===== src/rtl/seq_recall_engine.sv =====
// Memory-game controller: shows a RAM-held digit sequence, checks player
// entries, grows the round on success and keeps per-player/global bests.
module seq_recall_engine #(
    parameter int DIGIT_W   = 4,
    parameter int ADDR_W    = 5,
    parameter int LEN_W     = 5,
    parameter int START_LEN = 3,
    parameter int MAX_LEN   = 16,
    parameter int PLAYERS   = 4,
    parameter int PID_W     = 2
) (
    input  logic               clk,
    input  logic               rst,
    input  logic               start,
    input  logic [PID_W-1:0]   player_id,
    input  logic               logout,
    input  logic               tick,
    input  logic               entry_valid,
    input  logic [DIGIT_W-1:0] entry_digit,
    input  logic               timeout,
    output logic [ADDR_W-1:0]  ram_addr,
    input  logic [DIGIT_W-1:0] ram_rdata,
    output logic [DIGIT_W-1:0] disp_digit,
    output logic               disp_valid,
    output logic               timer_reload,
    output logic               timer_en,
    output logic               busy,
    output logic [LEN_W-1:0]   score,
    output logic               personal_win,
    output logic               global_win,
    output logic               fail
);

    typedef enum logic [2:0] {
        S_IDLE,
        S_SHOW_RD,
        S_SHOW_WAIT,
        S_ENT_RD,
        S_ENT_WAIT,
        S_END
    } state_t;

    state_t             r_st;
    state_t             w_nxt;
    logic [PID_W-1:0]   r_pid;
    logic [LEN_W-1:0]   r_len;
    logic [LEN_W-1:0]   r_idx;
    logic [LEN_W-1:0]   r_score;
    logic [LEN_W-1:0]   r_gbest;
    logic [LEN_W-1:0]   r_best [PLAYERS];
    logic [DIGIT_W-1:0] r_disp;
    logic               r_shown;
    logic               r_dvalid;
    logic               r_reload;
    logic               r_fail;
    logic               r_pwin;
    logic               r_gwin;

    logic [LEN_W-1:0]   w_idx_inc;
    logic               w_last;
    logic               w_match;
    logic               w_at_max;
    logic               w_abort;

    assign w_idx_inc = r_idx + 1'b1;
    assign w_last    = (w_idx_inc == r_len);
    assign w_match   = (entry_digit == ram_rdata);
    assign w_at_max  = (r_len == LEN_W'(MAX_LEN));
    assign w_abort   = logout && (r_st != S_IDLE);

    assign ram_addr     = ADDR_W'(r_idx);
    assign disp_digit   = r_disp;
    assign disp_valid   = r_dvalid;
    assign timer_reload = r_reload;
    assign timer_en     = (r_st == S_ENT_RD) || (r_st == S_ENT_WAIT);
    assign busy         = (r_st != S_IDLE);
    assign score        = r_score;
    assign personal_win = r_pwin;
    assign global_win   = r_gwin;
    assign fail         = r_fail;

    always_comb begin
        w_nxt = r_st;
        unique case (r_st)
            S_IDLE:      if (start) w_nxt = S_SHOW_RD;
            S_SHOW_RD:   w_nxt = S_SHOW_WAIT;
            S_SHOW_WAIT: begin
                if (r_shown && tick) w_nxt = w_last ? S_ENT_RD : S_SHOW_RD;
            end
            S_ENT_RD:    w_nxt = timeout ? S_END : S_ENT_WAIT;
            S_ENT_WAIT: begin
                if (entry_valid) begin
                    if (!w_match)     w_nxt = S_END;
                    else if (!w_last) w_nxt = S_ENT_RD;
                    else              w_nxt = w_at_max ? S_END : S_SHOW_RD;
                end else if (timeout) begin
                    w_nxt = S_END;
                end
            end
            S_END:       w_nxt = S_IDLE;
            default:     w_nxt = S_IDLE;
        endcase
        if (w_abort) w_nxt = S_IDLE;
    end

    always_ff @(posedge clk or negedge rst) begin
        if (!rst) begin
            r_st     <= S_IDLE;
            r_pid    <= '0;
            r_len    <= '0;
            r_idx    <= '0;
            r_score  <= '0;
            r_gbest  <= '0;
            r_disp   <= '0;
            r_shown  <= 1'b0;
            r_dvalid <= 1'b0;
            r_reload <= 1'b0;
            r_fail   <= 1'b0;
            r_pwin   <= 1'b0;
            r_gwin   <= 1'b0;
            for (int p = 0; p < PLAYERS; p++) r_best[p] <= '0;
        end else begin
            r_st     <= w_nxt;
            r_reload <= 1'b0;
            r_fail   <= 1'b0;
            r_pwin   <= 1'b0;
            r_gwin   <= 1'b0;
            if (w_abort) begin
                r_dvalid <= 1'b0;
                r_shown  <= 1'b0;
            end else begin
                case (r_st)
                    S_IDLE: begin
                        if (start) begin
                            r_pid   <= player_id;
                            r_len   <= LEN_W'(START_LEN);
                            r_idx   <= '0;
                            r_score <= '0;
                        end
                    end
                    S_SHOW_WAIT: begin
                        // RAM data is valid on the first cycle here
                        if (!r_shown) begin
                            r_disp   <= ram_rdata;
                            r_dvalid <= 1'b1;
                            r_shown  <= 1'b1;
                        end else if (tick) begin
                            r_dvalid <= 1'b0;
                            r_shown  <= 1'b0;
                            r_idx    <= w_last ? '0 : w_idx_inc;
                            r_reload <= w_last;
                        end
                    end
                    S_ENT_RD: begin
                        if (timeout) r_fail <= 1'b1;
                    end
                    S_ENT_WAIT: begin
                        if (entry_valid) begin
                            if (!w_match) begin
                                r_fail <= 1'b1;
                            end else if (!w_last) begin
                                r_idx    <= w_idx_inc;
                                r_reload <= 1'b1;
                            end else begin
                                r_score <= r_len;
                                if (!w_at_max) begin
                                    r_len <= r_len + 1'b1;
                                    r_idx <= '0;
                                end
                            end
                        end else if (timeout) begin
                            r_fail <= 1'b1;
                        end
                    end
                    S_END: begin
                        if (r_score > r_best[r_pid]) begin
                            r_best[r_pid] <= r_score;
                            r_pwin        <= 1'b1;
                        end
                        if (r_score > r_gbest) begin
                            r_gbest <= r_score;
                            r_gwin  <= 1'b1;
                        end
                    end
                    default: ;
                endcase
            end
        end
    end

endmodule


===== config.mk =====
export PLATFORM = asap7
export DESIGN_NAME = seq_recall_engine
export DESIGN_NICKNAME = d
export VERILOG_FILES = /design/src/rtl/seq_recall_engine.sv
export SDC_FILE = /design/constraint.sdc
export NUM_CORES = 1
export LEC_CHECK = 0
export BUFFER_PORTS_ARGS = -buffer_cell BUFx2_ASAP7_75t_R
export CAP_MARGIN = 30
export CORE_MARGIN = 1
export CORE_UTILIZATION = 30
export CORNER = TC
export CTS_CLUSTER_SIZE = 40
export DETAILED_ROUTE_END_ITERATION = 7
export PLACE_DENSITY = 0.48
export SYNTH_ARGS = -nofsm -noshare
export SYNTH_HDL_FRONTEND = slang
export SYNTH_SLANG_ARGS = --single-unit

===== constraint.sdc =====
# times in ps, capacitances in fF
create_clock -name clk -period 420 [get_ports clk]
set_input_delay 84 -clock clk [delete_from_list [all_inputs] [get_ports clk]]
set_output_delay 84 -clock clk [all_outputs]
set_load 1 [all_outputs]

======== Word-level counts from Yosys, hierarchy flattened ========
Index checks and enable logic that the tools add are counted.
W data, S select, Z words.
word-level totals
  output and inout bits ................... 21
  flip-flop bits (word level) ............. 55
  logic and storage cells ................. 126
  input port bits ......................... 17
operators by class
  eq/ne operators ......................... 20
  $add $sub $neg .......................... 2
  multiplexer cells ....................... 62
  reduce and logical (&&, ||, !) cells .... 18
  magnitude comparators ................... 4
  bitwise operators ....................... 3
operator list
  kind                   count
  $mux W5                19
  $mux W1                25
  $mux W3                8
  $bwmux W20             1
  $pmux W5 S2            2
  $pmux W3 S5            1
  $pmux W5 S3            1
  $reduce_and A3 Y1      5
  $ne A2 B2 Y1 const B   7
  $add A5 B1 Y5 const B  2
  $bmux W5 S2            1
  $demux W5 S2           1
  $gt A5 B5 Y1           2
  $ne A3 B3 Y1 const B   3
  $reduce_and A8 Y1      1
  $reduce_and A7 Y1      1
  $eq A3 B2 Y1 const B   2
  $eq A3 B3 Y1 const B   2
  $reduce_and A6 Y1      1
  $reduce_bool A3 Y1     2
  $eq A5 B5 Y1           1
  $eq A5 B5 Y1 const B   1
  $eq A4 B4 Y1           1
  $ne A4 B4 Y1 const B   1
  13 further kinds       18

======== Depth between registers and ports, before layout ========
Gate-level depths: netlist (run 1).
  word-level depth ........................ 8
  depth in mapped cells ................... 10
  mapped depth without buffers ............ 7

======== Worst setup path before layout (run 1) ========
Ideal clock, no wire load.
  path type ............................... input port to flip-flop
  from .................................... in entry_digit[3]
  to ...................................... reg r_idx[4], in the netlist ram_addr[4]
  slack ................................... 100.8 ps
  library setup time ...................... 20.5 ps
  required time ........................... 399.5 ps
  arrival ................................. 298.7 ps
  stages .................................. 7
  buffers on the path ..................... 0
  path through ............................ XNOR2x2 > AND5x1 > OA21x2 > OA211x2 > AND3x1 > AND4x1 > AO221x2
between the ends
  word-level cells in the longest chain between the ends .. 3
RTL lines
  what                         RTL line  text
  from (decl)                  19        input logic [DIGIT_W-1:0] entry_digit,
  $eq A4 B4 Y1                 67        assign w_match = (entry_digit == ram_rdata);
  $ne A2 B2 Y1 (no line)       n/a
  $reduce_and A8 Y1 (no line)  n/a
  to (signal assigned)         150       r_idx <= w_last ? '0 : w_idx_inc;
  to (signal assigned)         162       r_idx <= w_idx_inc;
  to (decl)                    47        logic [LEN_W-1:0] r_idx;
Every way passes these cells.
A chain may end at the register's enable or synchronous reset.

======== Final worst setup path (run 1) ========
  from .................................... reg r_st[1]
  to ...................................... out timer_en
between the ends
  word-level cells in the longest chain between the ends .. 2
  elaborated cells on any way between the ends .. 3
  those cells by class .................... eq/ne (2); reduce/logical (1)
RTL lines
  what                                          RTL line  text
  from (decl)                                   43        state_t r_st;
  from (signal assigned)                        123       r_st <= w_nxt;
  $eq A3 B2 Y1 or $eq A3 B3 Y1 (tied branches)  75        assign timer_en = (r_st == S_ENT_RD) || (r_st == S_ENT_WAIT);
  $logic_or A1 B1 Y1 *                          75
  to (decl)                                     26        output logic timer_en,
Mark *: on every way between the ends. The rest lies on a longest branch, timed or not.

==> impl_metrics.ini, run 1 <==
[critical_path]
rr_worst_depth = 8
start_kind = flip-flop
path_class = flip-flop to output port
path_delay_family = flip-flops
reg2reg_from = r_pid[1]
rr_endpoint = r_best[4]
crit_buf_inv = 3
required_ps = 336
cp_max_fo = 14
cp_cell_sequence = INVx1 -> OR3x1 -> BUFx3 -> NAND2x1 -> BUFx2
end_kind = output port
critPathSlowestCell = DFFASRHQNx1
cp.arrival_ps = 311
max_stage_delay_ps = 102
r2r_slack_ps = 49

[logic_synthesis]
syn_area_per_cell_um2 = 0.139
yosysWarnings = 1
synthCells = 354
syn_area_um2 = 49.3
ys_seq_area_share_pct = 42.3
yosysUniqueCellTypes = 38
ys_seq_elements = 55

[routing]
drt-pass1-iter-count = 3
routed-via-count = 3373
drtIter0Drc = 65
wire_per_inst_um = 1.87
via_per_inst = 6.34
wl_m2_um = 426
wl_m4_um = 50
drt_wl_total_um = 997
dr_wl_m3_um = 495
ant_nets = 0
drc = 0

[clock_tree]
ctsResizeCount = 0
root_buffer = BUFx4
ctsHtreeMaxLevel = 2
cts.sinks = 55
cts_buffer_depth = 2
cts_tree = built
hold_buffers = 0
clkTransAtPathRegs_ps = 30
insertion_delay_ps = 62
cts_setup_buffers = 0
cts_buffers = 5

[global_routing]
grtUsageTotal_pct = 5.60
grt_max_degree = 56
grt_pass1_vias = 3205
grt_pass1_wl_mm = 1.60
grt-ovfl-total = 0

[timing]
slew_viol_final = 0
fin_setup_tns_ps = 0
fin_crit_ps = 395
rsz0062_at_grt = false
tightest_slew_ps = 256
skew_ps = 5.05
worst_hold_slack_ps = 39.6
slew_headroom_pct = 19.9
fmax_ghz = 2.53
fin_crit_sh_pct = 94.0
finalSetupViolCount = 0
hold_viol = 0

[die]
die_area_um2 = 220
coreArea_um2 = 162
rows = 47
num_io_pins = 38
initial_core_util_pct = 30.5
die_h_um = 14.8
die_x_um = 14.8

[layout]
multi_input_area_um2 = 24.1
antennaDiodeCount = 0
drive_above_1_share_pct = 34.9
final-seq-area_um2 = 20.8
n_fill_cell = 797
syn_to_final_growth_pct = 14.0
final_nets = 454
design_area_um2 = 56.2

[placement]
place_area_um2 = 55.5
place_congestion = 0.535
io_buffers = 37
detailed_place_hpwl_um = 738

[hold_path]
min-delay-start = logout
worstHoldPathCells = 2
whs_endpoint = r_st[2]
hold_path.class = primary input to flip-flop

[pwr]
p_leak_nw = 41.5
ir_drop_uv = 2850
power.density_nw_per_um2 = 12000

[run_status]
run_status = finished clean

[flow_run]
max_cap_viol_count = 0
==> metrics by stage <==
stage / utilization (%) / total power, mW / instances / worst slack (ps)
global route: 34.7 / 0.703 / 532 / 8.00
CTS: 34.7 / 0.678 / 532 / 22.0
finish: 34.7 / 0.672 / 532 / 25.4
global placement: 34.3 / 0.601 / 524 / 56.4
floorplan: - / 0.580 / 408 / 101
detailed placement: 34.3 / 0.601 / 524 / 54.6
==> registers in the layout, summed over array words and instances (netlist names) <==
signal        cells
r_best           20
r_gbest           5
r_len             5
ram_addr          5
score             5
disp_digit        4
r_st              3
r_pid             2
disp_valid        1
fail              1
global_win        1
personal_win      1
r_shown           1
timer_reload      1
==> synthesized netlist by cell type, drive strengths merged <==
master / number / area, µm²
DFFASRHQN: 55 / 20.8
INV: 47 / 2.11
OA21: 40 / 4.08
NAND2: 27 / 2.36
BUF: 21 / 2.17
OR3: 21 / 1.84
AND2: 18 / 1.57
AOI21: 16 / 1.87
AO21: 14 / 1.22
OA211: 13 / 1.52
NOR2: 12 / 1.17
OAI21: 10 / 1.17
AND3: 9 / 0.787
XNOR2: 9 / 1.44
OR2: 8 / 0.700
AND4: 6 / 0.612
OR4: 5 / 0.510
AO221: 4 / 0.598
MAJ: 3 / 0.394
AND5: 2 / 0.233
AO22: 2 / 0.262
AOI22: 2 / 0.292
OA22: 2 / 0.292
AO211: 1 / 0.233
AO32: 1 / 0.117
AOI211: 1 / 0.175
NAND3: 1 / 0.160
OA31: 1 / 0.219
OAI22: 1 / 0.146
TIEHI: 1 / 0.0437
XOR2: 1 / 0.160
==> worst max-delay path by stage <==
stage	from	endpoint	slack [ps]	depth (start not counted)
2_1_floorplan	entry_digit[3]	ram_addr[4]	101	7
3_3_place_gp	r_pid[1]	r_best[8]	56	8
3_5_place_dp	r_pid[0]	r_best[7]	55	7
4_1_cts	r_st[1]	timer_en	22	5
5_1_grt	r_st[1]	timer_en	8	5
6_report	r_st[1]	timer_en	25	5
==> cell type report <==
class	count	area share, %
multi-input cells	230	42.9
flip-flops and latches	55	37.1
repair buffers	43	5.73
well taps	94	4.88
tie cells	55	4.28
inverters	47	3.76
clock buffers	6	1.04
clock inverters	2	0.259
==> metal layers <==
metal | part of all wire, % | global-route usage, % | vias up
M1 | - | - | 1306
M2 | 43 | 12.8 | 1919
M3 | 50 | 11.2 | 125
M4 | 5.0 | 1.53 | 23
M5 | 2.5 | 1.78 | 0
M6 | 0 | 0 | 0
M7 | 0 | 0 | -
==> placed cells by master (no fill, tap or decap), types with 3 or more instances in the layout <==
cell,count
BUFx4,5
AND3x1,9
AOI21x1,16
OR3x1,21
NAND2x1,27
OR4x1,5
AND2x2,18
INVx3,3
MAJx2,3
AO221x1,3
DFFASRHQNx1,55
BUFx3,6
AO21x1,14
AND4x1,6
NOR2x1,10
TIEHIx1,55
OA211x2,13
INVx1,44
OAI21x1,10
XNOR2x2,9
OR2x2,8
BUFx2,38
OA21x2,40
==> where the power goes <==
group	internal (mW)	switching (mW)	total (mW)
clock network	0.0261	0.0510	0.0771
registers	0.195	0.0520	0.247
logic	0.165	0.183	0.348
total	0.386	0.286	0.672
==> kinds of logic (layout without fill, tap and decap cells) <==
family,after synthesis,in the layout,synth area share (%)
buffers and inverters,68,98,8.69
DFF,55,55,42.3
adders and majority gates,3,3,0.798
AOI/OAI and AO/OA,108,108,24.7
other,1,55,0.0887
xor gates and xnor gates,10,10,3.25
and+or+nand+nor,109,109,20.2
Note: power is estimated with default switching activity, not from simulation.
==> run 2, diff against run 1 <==
--- a/config.mk
+++ b/config.mk
@@ -12,6 +12,7 @@
 export CORNER = TC
 export CTS_CLUSTER_SIZE = 40
 export DETAILED_ROUTE_END_ITERATION = 7
+export GPL_TIMING_DRIVEN = 0
 export PLACE_DENSITY = 0.48
 export SYNTH_ARGS = -nofsm -noshare
 export SYNTH_HDL_FRONTEND = slang
==> run 2 against run 1 <==
Sequential cell count did not move. First-iteration DRC count rose by 48%. Hold slack got worse by 2.9 ps. Routed wire length rose by 2.6%. Via count rose by 1.3%. Power rose by 8.1%. Combinational power rose by 22%. Final cell count rose by 2.8%. Critical path type unchanged. Critical endpoint unchanged. Largest cell class unchanged. Largest power group unchanged.
==> impl_metrics.ini, run 2 (synthesized netlist as in run 1, its figures left out) <==
[die]
rows = 47
die_x_um = 14.8
initial_core_util_pct = 30.5
die_h_um = 14.8
coreArea_um2 = 162
num_io_pins = 38
die_area_um2 = 220

[run_status]
run_status = finished clean

[hold_path]
whs_endpoint = r_st[2]
hold_path.class = primary input to flip-flop
worstHoldPathCells = 2
min-delay-start = logout

[routing]
drt_wl_total_mm = 1.02
routed-via-count = 3417
drtIter0Drc = 96
drt-pass1-iter-count = 2
wire_per_inst_um = 1.87
drc = 0
ant_nets = 0
via_per_inst = 6.25

[critical_path]
r2r_slack_ps = 71
required_ps = 336
cp_max_fo = 10
path_class = flip-flop to output port
cp.arrival_ps = 299
rr_worst_depth = 7
rr_endpoint = r_best[2]
start_kind = flip-flop
end_kind = output port
reg2reg_from = r_pid[0]

[placement]
place_congestion = 0.538
preCtsSetupSlack_ps = 65.7
detailed_place_hpwl_um = 761
io_buffers = 37

[layout]
syn_to_final_growth_pct = 17.4
utilization_pct = 35.8
n_fill_cell = 862
final_nets = 469
antennaDiodeCount = 0
final_cell_mix = DFFASRHQNx1, TIEHIx1, BUFx2
drive_above_1_share_pct = 37.1
largest_register_ffs = 20
regMostFlops = r_best

[pwr]
power.density_nw_per_um2 = 12500
power.share.clock_pct = 11.2
p_int_mw = 0.424
ir_drop_uv = 2310
p_leak_nw = 44.4
combPwrFrac_pct = 58.5
swShare_pct = 41.6
power_frac_seq_pct = 30.3
switchingPower_mw = 0.302

[global_routing]
grt_use_m4_pct = 2.06
grt_pass1_wl_mm = 1.63
grtUsageTotal_pct = 5.76
grt_pass1_vias = 3270
top_usage_layer = M2
grtUsagem3_pct = 11.6
grt_max_degree = 56
grt-ovfl-total = 0
use_m2_pct = 12.8

[timing]
rsz0062_at_grt = false
slew_viol_final = 0
slew_headroom_pct = 20.2
worst_slack_ps = 36.8
fin_crit_ps = 383
fmax_ghz = 2.61
skew_ps = 4.48
fin_setup_tns_ps = 0
fin_crit_sh_pct = 91.2
finalSetupViolCount = 0
hold_viol = 0
tightest_slew_ps = 255

[clock_tree]
insertion_delay_ps = 62
cts_tree = built
cts_setup_buffers = 0
cts.sinks = 55
root_buffer = BUFx4
ctsHtreeMaxLevel = 2
ctsResizeCount = 0
cts_buffer_depth = 2
clkTransAtPathRegs_ps = 33
hold_buffers = 0
cts_buffers = 5

[flow_run]
max_cap_viol_count = 0
[run 2: cell count changes in the layout (fill, tap and decap cells not counted), sizes merged]
cell	before	now
BUF	49	63
INV	49	50
[run 2: metrics by stage]
step	instances	power (mW)	hold WS, ps	cell area (µm²)
CTS	547	0.734	33.1	57.9
global placement	539	0.652	57.7	57.1
finish	547	0.727	36.7	57.9
detailed placement	539	0.652	58.1	57.1
global route	547	0.759	31.4	57.9
floorplan	408	0.580	55.7	51.7
[run 2: how the worst max path moves through the flow]
stage	to	slack (ps)	depth (start not counted)	start
after global routing	timer_en	21	5	r_st[1]
after detailed placement	ram_addr[4]	66	8	ram_rdata[3]
after global placement	ram_addr[4]	65	8	ram_rdata[3]
final	timer_en	37	5	r_st[2]
after floorplan	ram_addr[4]	101	7	entry_digit[3]
after CTS	timer_en	33	5	r_st[2]
[run 2: power groups by stage]
stage	registers, mW	logic (mW)	clock network, mW
final	0.220	0.425	0.0815
after global routing	0.223	0.446	0.0898
after CTS	0.220	0.428	0.0852
after detailed placement	0.225	0.426	0
after global placement	0.225	0.427	0
after floorplan	0.221	0.359	0
[run 2: final cells by class]
type	count	area, µm²	area share [%]
plain buffers	21	2.17	3.75
flip-flops and latches	55	20.8	36.0
multi-input cells	230	24.1	41.7
clock buffers	5	0.510	0.881
well taps	94	2.74	4.73
clock inverters	3	0.292	0.504
repair buffers	37	2.70	4.66
inverters	47	2.11	3.65
tie cells	55	2.41	4.15
[run 2: worst max-delay path, cell delays in order, from the launching register on]
cell and delay, ps:
DFFASRHQNx1 70, BUFx3 33, OR3x1 47, BUFx2 43
NAND2x1 20, BUFx2 22
[run 2: metal layers]
| metal | share of wire [%] | wire (µm) | vias up |
|---|---|---|---|
| M6 | 0 | 0 | 0 |
| M1 | - | - | 1336 |
| M4 | 5.5 | 56 | 24 |
| M7 | 0 | 0 | - |
| M3 | 50 | 509 | 92 |
| M2 | 42 | 434 | 1965 |
| M5 | 2.2 | 23 | 0 |
==> run 3, diff against run 2 <==
--- a/config.mk
+++ b/config.mk
@@ -13,6 +13,7 @@
 export CTS_CLUSTER_SIZE = 40
 export DETAILED_ROUTE_END_ITERATION = 7
 export GPL_TIMING_DRIVEN = 0
+export MAX_ROUTING_LAYER = M5
 export PLACE_DENSITY = 0.48
 export SYNTH_ARGS = -nofsm -noshare
 export SYNTH_HDL_FRONTEND = slang
==> run 3 against run 2 <==
Utilization stayed put. Via count is 0.47% lower. Global-route usage is 1.7 points higher. Fmax hardly changed. Non-clock buffer count stayed put. Routed wire length hardly changed. Clock-buffer cell count stayed put. Combinational power hardly changed. Critical path depth stayed put. Critical endpoint unchanged. Largest cell class unchanged. Largest power group unchanged.
==> impl_metrics.ini, run 3 (synthesized netlist as in run 1, its figures left out) <==
[routing]
wire_per_inst_um = 1.87
ant_nets = 0
via_per_inst = 6.22
drt_wl_total_mm = 1.02
drc = 0
drtIter0Drc = 92
routed-via-count = 3401
drt-pass1-iter-count = 3

[pwr]
power_mw = 0.727
ir_drop_uv = 2310
p_leak_nw = 44.4
power.density_nw_per_um2 = 12600

[critical_path]
cp.arrival_ps = 299
path_class = flip-flop to output port
start_kind = flip-flop
end_kind = output port
reg2reg_from = r_pid[0]
required_ps = 336
rr_worst_depth = 7
cp_max_fo = 10
rr_endpoint = r_best[2]
r2r_slack_ps = 72

[timing]
slew_headroom_pct = 19.8
tightest_slew_ps = 257
skew_ps = 4.57
worst_hold_slack_ps = 36.7
finalSetupViolCount = 0
fmax_ghz = 2.61
fin_crit_ps = 383
fin_setup_tns_ps = 0
fin_crit_sh_pct = 91.2
slew_viol_final = 0
hold_viol = 0
rsz0062_at_grt = false

[die]
rows = 47
die_x_um = 14.8
die_area_um2 = 220
num_io_pins = 38
initial_core_util_pct = 30.5
coreArea_um2 = 162
die_h_um = 14.8

[layout]
final_cell_mix = DFFASRHQNx1, TIEHIx1, BUFx2
drive_above_1_share_pct = 37.1
regMostFlops = r_best
multi_input_area_um2 = 24.1
largest_register_ffs = 20
final_nets = 469
final-seq-area_um2 = 20.8
antennaDiodeCount = 0
syn_to_final_growth_pct = 17.4
n_fill_cell = 862

[hold_path]
worstHoldPathCells = 2
min-delay-start = logout
hold_path.class = primary input to flip-flop
whs_endpoint = r_st[2]

[clock_tree]
hold_buffers = 0
ctsResizeCount = 0
cts_setup_buffers = 0
root_buffer = BUFx4
cts_buffers = 5
insertion_delay_ps = 62
clkTransAtPathRegs_ps = 33
ctsHtreeMaxLevel = 2
cts_tree = built
cts_buffer_depth = 2
cts.sinks = 55

[global_routing]
grt-ovfl-total = 0
grt_pass1_vias = 3269
grt_max_degree = 56
grtUsageTotal_pct = 7.49
grt_pass1_wl_mm = 1.63

[placement]
place_congestion = 0.584
detailed_place_hpwl_um = 761
io_buffers = 37

[run_status]
run_status = finished clean

[flow_run]
max_cap_viol_count = 0
-- run 3: final cells by class --
cell class | instances | area share (%)
timing repair buffer | 37 | 4.66
sequential | 55 | 36.0
inverter | 47 | 3.65
multi-input combinational | 230 | 41.7
clock buffer | 5 | 0.881
buffer | 21 | 3.75
tap | 94 | 4.73
tie | 55 | 4.15
clock inverter | 3 | 0.504
-- run 3: where the power goes --
part | total [mW] | internal [mW] | leakage, nW | switching, mW
clock network | 0.0815 | 0.0259 | 0.955 | 0.0556
logic | 0.425 | 0.204 | 33.9 | 0.222
registers | 0.220 | 0.195 | 9.59 | 0.0250
-- run 3: stage by stage --
stage | cell area, µm² | util (%) | setup slack [ps] | std cells
floorplan | 51.7 | - | 101 | 408
global placement | 57.1 | 35.3 | 65.4 | 539
detailed placement | 57.1 | 35.3 | 65.6 | 539
CTS | 57.9 | 35.8 | 33.4 | 547
global route | 57.9 | 35.8 | 21.4 | 547
finish | 57.9 | 35.8 | 36.9 | 547
-- run 3: worst max path at each step --
| stage | from | to | slack (ps) | depth (start not counted) |
|---|---|---|---|---|
| 2_1_floorplan | entry_digit[3] | ram_addr[4] | 101 | 7 |
| 3_3_place_gp | ram_rdata[3] | ram_addr[4] | 65 | 8 |
| 3_5_place_dp | ram_rdata[3] | ram_addr[4] | 66 | 8 |
| 4_1_cts | r_st[2] | timer_en | 33 | 5 |
| 5_1_grt | r_st[1] | timer_en | 21 | 5 |
| 6_report | r_st[2] | timer_en | 37 | 5 |
-- run 3: worst max-delay path: stages (launching register included) --
cell and delay, ps:
DFFASRHQNx1 70, BUFx3 33, OR3x1 47, BUFx2 43, NAND2x1 20, BUFx2 22
-- run 3: metal layers --
| metal | track usage (%) | wire length, µm |
|---|---|---|
| M7 | - | 0 |
| M6 | - | 0 |
| M3 | 11.6 | 504 |
| M5 | 1.49 | 23 |
| M4 | 1.66 | 43 |
| M2 | 13.3 | 453 |
